### config.mk
export PLATFORM = asap7
export DESIGN_NAME = lstm_sequencer
export DESIGN_NICKNAME = d
export VERILOG_FILES = /design/src/rtl/lstm_sequencer.sv
export SDC_FILE = /design/constraint.sdc
export NUM_CORES = 1
export LEC_CHECK = 0
export BUFFER_PORTS_ARGS = -buffer_cell BUFx4_ASAP7_75t_R
export CORE_AREA = 1 1 15.1 15.3
export CORNER = WC
export DETAILED_ROUTE_END_ITERATION = 10
export DIE_AREA = 0 0 16.1 16.3
export PLACE_DENSITY = 0.78
export SETUP_SLACK_MARGIN = 20.0
export SYNTH_ARGS = -nofsm -noshare
export SYNTH_HDL_FRONTEND = slang
export SYNTH_SLANG_ARGS = --single-unit
### constraint.sdc
# times in ps, capacitances in fF
create_clock -name clk -period 1180 [get_ports clk]
set_input_delay 177 -clock clk [delete_from_list [all_inputs] [get_ports clk]]
set_output_delay 177 -clock clk [all_outputs]
set_load 0.5 [all_outputs]
### src/rtl/lstm_sequencer.sv
// Initiator-side sequencer for an LSTM cell. It forwards weight/bias writes, seeds h/C,
// issues one x sample at a time and returns each step's y/C on a ready/valid stream.
module lstm_sequencer #(
    parameter int  WIDTH     = 16,
    parameter int  MAX_STEPS = 64,
    parameter int  TIMEOUT   = 15,
    localparam int WEIGHTS   = 4
) (
    input  logic                       clk,
    input  logic                       rst,
    input  logic                       cfg_valid,
    output logic                       cfg_ready,
    input  logic [1:0]                 cfg_sel,
    input  logic [1:0]                 cfg_gate,
    input  logic [WIDTH-1:0]           cfg_data,
    input  logic                       start,
    input  logic [WIDTH-1:0]           init_h,
    input  logic [WIDTH-1:0]           init_C,
    input  logic [WIDTH-1:0]           s_data,
    input  logic                       s_valid,
    input  logic                       s_last,
    output logic                       s_ready,
    output logic [WIDTH-1:0]           m_y,
    output logic [WIDTH-1:0]           m_C,
    output logic                       m_last,
    output logic                       m_valid,
    input  logic                       m_ready,
    output logic                       busy,
    output logic                       err,
    output logic [WEIGHTS*WIDTH-1:0]   lstm_weight_x,
    output logic [WEIGHTS*WIDTH-1:0]   lstm_weight_h,
    output logic [WEIGHTS*WIDTH-1:0]   lstm_bias_x,
    output logic [WEIGHTS*WIDTH-1:0]   lstm_bias_h,
    output logic [WEIGHTS-1:0]         lstm_weight_x_valid,
    output logic [WEIGHTS-1:0]         lstm_weight_h_valid,
    output logic [WEIGHTS-1:0]         lstm_bias_x_valid,
    output logic [WEIGHTS-1:0]         lstm_bias_h_valid,
    input  logic                       lstm_ready,
    output logic [WIDTH-1:0]           lstm_x_in,
    output logic [WIDTH-1:0]           lstm_h_in,
    output logic [WIDTH-1:0]           lstm_C_in,
    output logic                       lstm_x_in_valid,
    output logic                       lstm_h_in_valid,
    output logic                       lstm_C_in_valid,
    input  logic [WIDTH-1:0]           lstm_y_out,
    input  logic [WIDTH-1:0]           lstm_C_out,
    input  logic                       lstm_valid
);

    localparam int STEP_W  = (MAX_STEPS > 1) ? $clog2(MAX_STEPS) : 1;
    localparam int TIMER_W = $clog2(TIMEOUT + 1);
    localparam logic [STEP_W-1:0]  STEP_MAX  = STEP_W'(MAX_STEPS - 1);
    localparam logic [TIMER_W-1:0] TIMER_END = TIMER_W'(TIMEOUT - 1);

    typedef enum logic [1:0] {IDLE, ISSUE, WAIT, OUT} state_t;

    state_t              state;
    logic [WIDTH-1:0]    h_q;
    logic [WIDTH-1:0]    c_q;
    logic                first;
    logic                last;
    logic [STEP_W-1:0]   step;
    logic [TIMER_W-1:0]  timer;

    logic                cfg_fire;
    logic                x_fire;
    logic [WEIGHTS-1:0]  gate_onehot;
    logic [WEIGHTS*WIDTH-1:0] cfg_bus;

    // NOTE: cfg_ready is combinational, so it is masked by rst to keep every output at 0 during reset.
    assign cfg_ready   = !rst && (state == IDLE) && lstm_ready && !start;
    assign cfg_fire    = cfg_valid && cfg_ready;
    assign gate_onehot = WEIGHTS'(1) << cfg_gate;
    assign cfg_bus     = cfg_fire ? {WEIGHTS{cfg_data}} : '0;

    assign lstm_weight_x = cfg_bus;
    assign lstm_weight_h = cfg_bus;
    assign lstm_bias_x   = cfg_bus;
    assign lstm_bias_h   = cfg_bus;

    assign lstm_weight_x_valid = (cfg_fire && cfg_sel == 2'd0) ? gate_onehot : '0;
    assign lstm_weight_h_valid = (cfg_fire && cfg_sel == 2'd1) ? gate_onehot : '0;
    assign lstm_bias_x_valid   = (cfg_fire && cfg_sel == 2'd2) ? gate_onehot : '0;
    assign lstm_bias_h_valid   = (cfg_fire && cfg_sel == 2'd3) ? gate_onehot : '0;

    // h/C are only presented alongside the very first sample; the cell keeps its own state afterwards.
    assign s_ready         = (state == ISSUE) && lstm_ready;
    assign x_fire          = s_ready && s_valid;
    assign lstm_x_in_valid = x_fire;
    assign lstm_h_in_valid = x_fire && first;
    assign lstm_C_in_valid = x_fire && first;
    assign lstm_x_in       = (state == ISSUE) ? s_data : '0;
    assign lstm_h_in       = h_q;
    assign lstm_C_in       = c_q;

    assign busy = (state != IDLE);

    // NOTE: all sequential state is written with non-blocking assignments in this single block.
    always_ff @(posedge clk or posedge rst) begin
        if (rst) begin
            state   <= IDLE;
            h_q     <= '0;
            c_q     <= '0;
            first   <= 1'b0;
            last    <= 1'b0;
            step    <= '0;
            timer   <= '0;
            err     <= 1'b0;
            m_y     <= '0;
            m_C     <= '0;
            m_last  <= 1'b0;
            m_valid <= 1'b0;
        end else begin
            unique case (state)
                IDLE: begin
                    if (start) begin
                        h_q   <= init_h;
                        c_q   <= init_C;
                        first <= 1'b1;
                        step  <= '0;
                        err   <= 1'b0;
                        state <= ISSUE;
                    end
                end
                ISSUE: begin
                    if (x_fire) begin
                        first <= 1'b0;
                        last  <= s_last || (step == STEP_MAX);
                        timer <= '0;
                        state <= WAIT;
                    end
                end
                WAIT: begin
                    if (lstm_valid) begin
                        m_y     <= lstm_y_out;
                        m_C     <= lstm_C_out;
                        m_last  <= last;
                        m_valid <= 1'b1;
                        state   <= OUT;
                    end else if (timer == TIMER_END) begin
                        err   <= 1'b1;
                        state <= IDLE;
                    end else begin
                        timer <= timer + 1'b1;
                    end
                end
                OUT: begin
                    if (m_ready) begin
                        m_valid <= 1'b0;
                        m_last  <= 1'b0;
                        if (step != STEP_MAX) step <= step + 1'b1;
                        state   <= last ? IDLE : ISSUE;
                    end
                end
                default: state <= IDLE;
            endcase
        end
    end

endmodule

==> impl_metrics.toml, run 1 <==
[timing]
hold_viol_final = 0
slew_headroom_pct = 34.0
hold_ws_ps = 81.6
fin_skew_ps = 5.37
max_freq_mhz = 1310
final_max_slew_viol_count = 0
rsz0062_at_grt = "no"
fin_tns_setup_ps = 0
fin_crit_sh_pct = 64.7
fin_crit_ps = 764
worst-slew-pin-transition_ps = 211
setup_viol = 0

[cells_and_area]
layout.nets = 1091
design_area_um2 = 115
area_growth_pct = 46.1
finalNonFillerCells = 1091
multiInputGateArea_um2 = 24.1
layout-drive-gt1-share_pct = 64.6
num-fill-cells = 991
antennaDiodeCount = 0
seqCellArea_um2 = 30.7

[floorplanning]
io_pins = 470
dieArea_um2 = 262
core_area_um2 = 197
die_w_um = 16.1
rows = 52
die_y_um = 16.3
start_util_pct = 40.0

[cts]
cts.sinks = 81
cts_resized = 0
cts_hold_buf = 0
clk_latency_ps = 91
htreeDepth = 3
clk_root_buffer_cell = "BUFx4"
postCtsSetupBuffers = 0
clock_path_buffers = 2
cts_buffers = 9
clkTransAtPathRegs_ps = 37
cts_tree = "built"

[logic_synthesis]
yosysWarnings = 1
yosysSeqAreaShare_pct = 39.0
syn_area_um2 = 78.8
syn_inst = 683
synth.distinct_cells = 34
avgSynthCellArea_um2 = 0.115
ys_ff_latch = 81

[placement]
dp_hpwl_um = 1920
io_buffers = 469
placed_cells = 1075
placed_area_um2 = 114
gp_congestion = 0.567

[grt]
grt_pass1_vias = 6123
grt_usage_pct = 10.0
grt_pass1_wl_um = 3360
grt_max_degree = 68
grt_overflow_total = 0

[hold_path]
hold_path.class = "reg2reg"

[setup_path]
path_common_cell = "BUFx4"
worstPathCellList = "BUFx4 > INVx3 > AND5x2 > AND2x2 > BUFx4"
startpoint_type = "input port"
crit_type = "in2out"
slowest_delay_ps = 129
cp_data_arrival_time_ps = 587
path_buf_inv = 3
cp_slowest_cell = "AND5x2"
worstPathRequired_ps = 1003
cp_max_fo = 40
cp_top_family = "simple AND/OR/NAND/NOR gates"
cp-end-kind = "output pin"

[detailed_routing]
drc_errors = 0
top_layer = "M5"
wl_m2_um = 721
wl_m3_um = 960
wl_m4_um = 322
wl_per_cell_um = 2.08
drt_iter0_drc = 149
ant_nets = 0
dr.pass1.iters = 3
routed_via_density = 5.86
vias = 6393
wl_um = 2270

[flow_run]
drv_cap = 0

[pwr]
p_leak_nw = 2050
vdd_ir_drop_max_uv = 896
power.density_mw_per_mm2 = 2930
total_power_mw = 0.338

[status]
status = "completed"
[metrics by stage]
step	worst slack, ps	utilization (%)
finish	416	58.4
global route	390	58.4
CTS	411	58.4
detailed placement	412	57.6
global placement	418	57.6
floorplan	141	-
[logic make-up (layout without fill, tap and decap cells)]
| logic type | Yosys count | in the layout | share of synthesized area, % |
|---|---|---|---|
| other | 1 | 81 | 0.0555 |
| AO/OA/AOI/OAI | 90 | 90 | 11.8 |
| buffers and inverters | 352 | 576 | 30.3 |
| flip-flops | 81 | 81 | 39.0 |
| XOR/XNOR | 2 | 2 | 0.407 |
| AND/OR/NAND/NOR | 157 | 157 | 18.4 |
[registers in the layout, indices dropped and copies added (netlist names)]
name and cells:
lstm_h_in 16, m_C 16, last 1, first 1
step 6, err 1, m_valid 1, m_last 1
timer 4, m_y 16, state 2, lstm_C_in 16
[routing by layer]
| layer | vias to the layer above | track usage (%) |
|---|---|---|
| M7 | - | 0 |
| M6 | 0 | 0 |
| M5 | 0 | 5.80 |
| M4 | 281 | 6.12 |
| M3 | 614 | 18.5 |
| M2 | 3116 | 19.4 |
| M1 | 2382 | - |
[area by class of cell]
class | count | share of cell area (%)
clock buffer | 12 | 1.08
clock inverter | 4 | 0.291
inverter | 87 | 3.38
multi-input combinational | 249 | 21.0
sequential | 81 | 26.7
tap | 104 | 2.63
tie | 81 | 3.08
timing repair buffer | 473 | 41.9
[layout by cell type (no fill, tap or decap), drive strengths merged]
master       n
OR5          2
OA22         1
XOR2         1
XNOR2        1
BUF        485
AND5         3
AO21        10
AND4         6
AND2        32
OR4          2
OR2         33
AND3        31
DFFASRHQN   81
OA21        68
OR3          3
OAI21        4
NAND2       35
AO32         3
OA211        2
AOI21        1
AO221        1
TIEHI       81
NOR2        10
INV         91
[power by group]
group | total (mW) | switching (mW) | internal [mW]
sequential | 0.122 | 0.0165 | 0.106
combinational | 0.178 | 0.0611 | 0.115
clock | 0.0373 | 0.0217 | 0.0156
total | 0.338 | 0.0992 | 0.236
[final timing paths]
path,slack [ps],endpoint,cells past startpoint,startpoint
min in group asynchronous,131,m_C[10],2,rst
hold reg to reg,82,m_valid,1,m_valid
hold / removal,82,m_valid,1,m_valid
setup reg to reg,673,m_y[8],5,state[0]
setup / recovery,416,lstm_weight_x[62],5,rst
max in group asynchronous,847,step[2],3,rst
[synthesized netlist by cell type (all sizes together)]
cell       instances  area, um^2
AND4               6       0.612
NOR2              10       0.933
XNOR2              1       0.160
OR2               33        2.89
TIEHI              1      0.0437
AND2              32        2.86
BUF              265        20.0
AO32               3       0.350
NAND2             35        3.06
AND3              31        2.77
AOI21              1       0.117
OA211              2       0.233
AO221              1       0.146
OAI21              4       0.467
AND5               3       0.700
XOR2               1       0.160
DFFASRHQN         81        30.7
OA21              68        6.94
AO21              10       0.889
OA22               1       0.146
OR3                3       0.262
OR5                2       0.233
OR4                2       0.204
INV               87        3.86
Note: power is estimated with default switching activity, not from simulation.
==> inputs of run 2 (changes only) <==
ABC_AREA = 1   (was not set)
CORE_AREA = not set   (was 1 1 15.1 15.3)
CORE_ASPECT_RATIO = 0.75   (was not set)
CORE_MARGIN = 1   (was not set)
CORE_UTILIZATION = 39   (was not set)
DIE_AREA = not set   (was 0 0 16.1 16.3)
PLACE_DENSITY = 0.79   (was 0.78)
clock period = 620 ps   (was 1180 ps; I/O delays follow)
==> impl_metrics.toml, run 2 <==
[status]
status = "completed"

[timing]
max_freq_mhz = 1710
fin_crit_ps = 586
rsz0062_at_grt = "yes"
final_max_slew_viol_count = 0
hold_viol_final = 0
setup_ws_ps = 33.8
fin_tns_setup_ps = 0
fin_skew_ps = 6.76
worst-slew-pin-transition_ps = 247
slew_headroom_pct = 22.7
setup_viol = 0
fin_crit_sh_pct = 94.6

[cells_and_area]
final_cell_mix = "BUFx4 (478), INVx1 (91), DFFASRHQNx1 (81), TIEHIx1 (81), AO21x1 (77)"
layout.nets = 1129
seqCellArea_um2 = 30.7
multiInputGateArea_um2 = 26.5
layout-drive-gt1-share_pct = 51.7
area_growth_pct = 46.1
final_common_cell = "BUFx4"
antennaDiodeCount = 0
num-fill-cells = 1047

[detailed_routing]
wl_m3_um = 1100
wl_m4_um = 366
wl_um = 2570
ant_nets = 0
drc_errors = 0
routed_via_density = 6.17
dr.pass1.iters = 4
vias = 6876
drt_iter0_drc = 176
wl_per_cell_um = 2.31
wl_m2_um = 795

[cts]
cts_hold_buf = 0
clk_root_buffer_cell = "BUFx4"
cts_tree = "built"
htreeDepth = 3
clk_latency_ps = 96
postCtsSetupBuffers = 0
cts.sinks = 81
clock_path_buffers = 2
clkTransAtPathRegs_ps = 43
cts_resized = 16
cts_buffers = 9

[hold_path]
hold_path.class = "in2reg"
hold_depth = 2
min-delay-start = "init_h[15]"

[setup_path]
reg2reg_depth = 6
cp-end-kind = "output pin"
cp_data_arrival_time_ps = 493
cp-startpoint = "state[0]"
reg2reg_from = "state[0]"
rrSetupSlack_ps = 91
crit_type = "reg2out"
worstPathRequired_ps = 527
crit_path_end = "lstm_bias_h[50]"
cp_max_fo = 18
startpoint_type = "flop"
r2r_end = "m_y[8]"

[logic_synthesis]
yosysSeqAreaShare_pct = 38.0
synth.area.top_cells = "DFFASRHQNx1 (38%), BUFx2 (23%), AO21x1 (8.3%)"
synth_ff_type = "DFFASRHQNx1"
yosysWarnings = 1
ys_ff_latch = 81
synth_most_common_cell = "BUFx2"
syn_area_um2 = 80.8
synth_top_area_share_pct = 38.0
yosys-top-cells-count = "BUFx2 (257), INVx1 (92), DFFASRHQNx1 (81)"
avgSynthCellArea_um2 = 0.112
async_flop_share_pct = 100
syn_inst = 719
synth.distinct_cells = 27
synth_area_leader_cell = "DFFASRHQNx1"

[pwr]
p_leak_nw = 2100
power.density_mw_per_mm2 = 5370
combPwrFrac_pct = 52.2
p_int_mw = 0.413
switching_share_pct = 34.5
p_clk_share_pct = 12.8
total_power_mw = 0.634
switchingPower_mw = 0.219
pwr-share-seq_pct = 34.9
vdd_ir_drop_max_uv = 2280

[floorplanning]
die_w_um = 18.6
dieArea_um2 = 269
core_area_um2 = 201
die_y_um = 14.5
io_pins = 470
start_util_pct = 40.1
rows = 45

[grt]
grt_max_degree = 82
grt_pass1_vias = 6320
grt_usage_pct = 11.0
grt_pass1_wl_um = 3680
grt_overflow_total = 0

[placement]
dp_hpwl_um = 2210
gp_congestion = 0.577
preCtsSetupSlack_ps = 64.4
io_buffers = 469

[flow_run]
drv_cap = 0
==> run 2: cell types whose count changed after synthesis, sizes merged, moves of 7 or more <==
cell	delta
AND3	+40
OR2	-33
NOR2	+47
NAND3	+7
INV	+8
AND2	-26
AO21	+67
OA21	-65
==> run 2: cells by family (layout without fill, tap and decap cells) <==
family / Yosys count / after routing / share of synthesized area [%]
DFF: 81 / 81 / 38.0
buffers and inverters: 362 / 588 / 29.7
and+or+nand+nor: 181 / 181 / 21.5
AOI/OAI and AO/OA: 94 / 94 / 10.8
other: 1 / 81 / 0.0541
==> run 2: per-layer routing <==
layer	global-route usage [%]	part of all wire [%]
M2	20.9	31
M3	19.5	43
M4	7.16	14
M5	7.58	12
M6	0	0
M7	0	0
==> run 2: worst min path at each step <==
stage                     slack (ps)       endpoint
after floorplan                   82            err
after global placement            84            err
after detailed placement          85            err
after CTS                         30  lstm_h_in[15]
after global routing              25   lstm_C_in[5]
final                             32  lstm_h_in[15]
==> run 2: stage by stage <==
step	cell area (um^2)	std cells	hold WS, ps	util (%)
after global placement	116	1099	84.4	57.5
final	118	1115	32.1	58.6
after CTS	118	1115	30.3	58.5
after detailed placement	116	1099	85.4	57.5
after floorplan	84.3	799	81.6	-
after global routing	118	1115	24.5	58.6
==> run 2: worst max-delay path, cell delays in order, from the launching register on <==
cell	delay, ps
DFFASRHQNx1	98
AND2x4	41
AND4x1	42
BUFx3	52
AND3x2	98
BUFx4	60
==> run 2: final cells by class <==
| cell class | count | area share [%] |
|---|---|---|
| multi-input cells | 275 | 22.4 |
| inverters | 95 | 3.64 |
| clock buffers | 11 | 1.10 |
| tie cells | 81 | 3.00 |
| repair buffers | 477 | 41.1 |
| well taps | 90 | 2.22 |
| clock inverters | 5 | 0.469 |
| flip-flops and latches | 81 | 26.0 |
==> run 2: power by group through the flow <==
stage                     logic (mW)  registers [mW]  clock network [mW]
after detailed placement       0.333           0.224                   0
final                          0.331           0.222              0.0813
after floorplan                0.191           0.222                   0
after global placement         0.331           0.223                   0
after global routing           0.349           0.224              0.0849
after CTS                      0.333           0.221              0.0816
==> inputs of run 3 (changes only) <==
--- a/constraint.sdc
+++ b/constraint.sdc
@@ -4,2 +4,2 @@
 set_output_delay 93 -clock clk [all_outputs]
-set_load 0.5 [all_outputs]
+set_load 1 [all_outputs]
==> impl_metrics.toml, run 3 (synthesized netlist as in run 2, its figures left out) <==
[floorplanning]
rows = 45
start_util_pct = 40.1
io_pins = 470
die_y_um = 14.5
core_area_um2 = 201
die_w_um = 18.6
dieArea_um2 = 269

[setup_path]
cp_max_fo = 18
reg2reg_depth = 6
startpoint_type = "flop"
worstPathCellList = "AND2x4 > AND4x1 > BUFx3 > AND3x2 > BUFx4"
worstPathRequired_ps = 527
cp_top_family = "simple AND/OR/NAND/NOR gates"
cp_slowest_cell = "AND3x2"
cp.depth = 5
cp_data_arrival_time_ps = 494
rrSetupSlack_ps = 99
slowest_delay_ps = 98
crit_type = "reg2out"
cp-end-kind = "output pin"
path_buf_inv = 2

[cells_and_area]
layout.nets = 1129
final_cell_mix = "BUFx4 (478), INVx1 (91), DFFASRHQNx1 (81), TIEHIx1 (81), AO21x1 (77)"
antennaDiodeCount = 0
finish.utilization_pct = 58.7
area_growth_pct = 46.4
num-fill-cells = 1054
final_common_cell = "BUFx4"
finalNonFillerCells = 1115
design_area_um2 = 118
layout-drive-gt1-share_pct = 51.7

[detailed_routing]
wl_m2_um = 813
drc_errors = 0
top_layer = "M5"
dr.pass1.iters = 3
vias = 6944
ant_nets = 0
wl_per_cell_um = 2.33
wl_um = 2600
wl_m4_um = 378
drt_iter0_drc = 117
wl_m3_um = 1090
routed_via_density = 6.23

[pwr]
power.density_mw_per_mm2 = 5470
total_power_mw = 0.647
vdd_ir_drop_max_uv = 2400
p_leak_nw = 2100

[cts]
clkTransAtPathRegs_ps = 42
cts_tree = "built"
htreeDepth = 3
clk_latency_ps = 96
cts_hold_buf = 0
cts_buffers = 9
clock_path_buffers = 2
cts.sinks = 81
clk_root_buffer_cell = "BUFx4"

[grt]
grt_max_degree = 82
grt_pass1_vias = 6294
grt_pass1_wl_um = 3690
grt_usage_pct = 11.1
grt_overflow_total = 0

[placement]
placed_area_um2 = 116
dp_hpwl_um = 2220
placed_cells = 1099
io_buffers = 469
preCtsSetupSlack_ps = 61.5
gp_congestion = 0.578

[timing]
fin_crit_ps = 587
hold_viol_final = 0
setup_viol = 0
worst-slew-pin-transition_ps = 252
max_freq_mhz = 1700
fin_crit_sh_pct = 94.7
final_max_slew_viol_count = 0
setup_ws_ps = 33.0
slew_headroom_pct = 21.1
fin_tns_setup_ps = 0
rsz0062_at_grt = "yes"
hold_ws_ps = 32.7
fin_skew_ps = 7.33

[hold_path]
hold_path.class = "in2reg"
hold_depth = 2

[status]
status = "completed"

[flow_run]
drv_cap = 0
[run 3: cell type report]
type                            count  area, um^2  share of cell area (%)
Tie cell                           81        3.54                    2.99
Timing Repair Buffer              477        48.6                    41.0
Clock inverter                      5       0.773                   0.653
Multi-Input combinational cell    275        26.5                    22.4
Tap cell                           90        2.62                    2.22
Clock buffer                       11        1.30                    1.10
Sequential cell                    81        30.7                    26.0
Inverter                           95        4.30                    3.64
[run 3: repair_timing]
action / 4_1_cts / 5_1_grt
setup buffers: 0 / 0
gates resized for setup: 16 / 3
endpoints found under the setup margin: 256 / 154
cloned: 0 / 0
[run 3: path summary, 6_finish.rpt]
kind,from,to
hold / removal,init_C[1],lstm_C_in[1]
min in group asynchronous,rst,timer[2]
setup reg to reg,state[0],m_C[1]
max in group asynchronous,rst,last
setup / recovery,state[0],lstm_bias_h[50]
hold reg to reg,err,err
[run 3: routing by layer]
metal	track usage [%]	up-vias
M7	0	-
M2	21.5	3397
M5	7.70	0
M3	19.3	722
M1	-	2493
M4	6.84	332
M6	0	0
[run 3: power by group]
group	internal, mW	switching [mW]	total [mW]
clock network	0.0347	0.0461	0.0808
registers	0.190	0.0305	0.221
logic	0.189	0.155	0.345
total	0.414	0.232	0.647
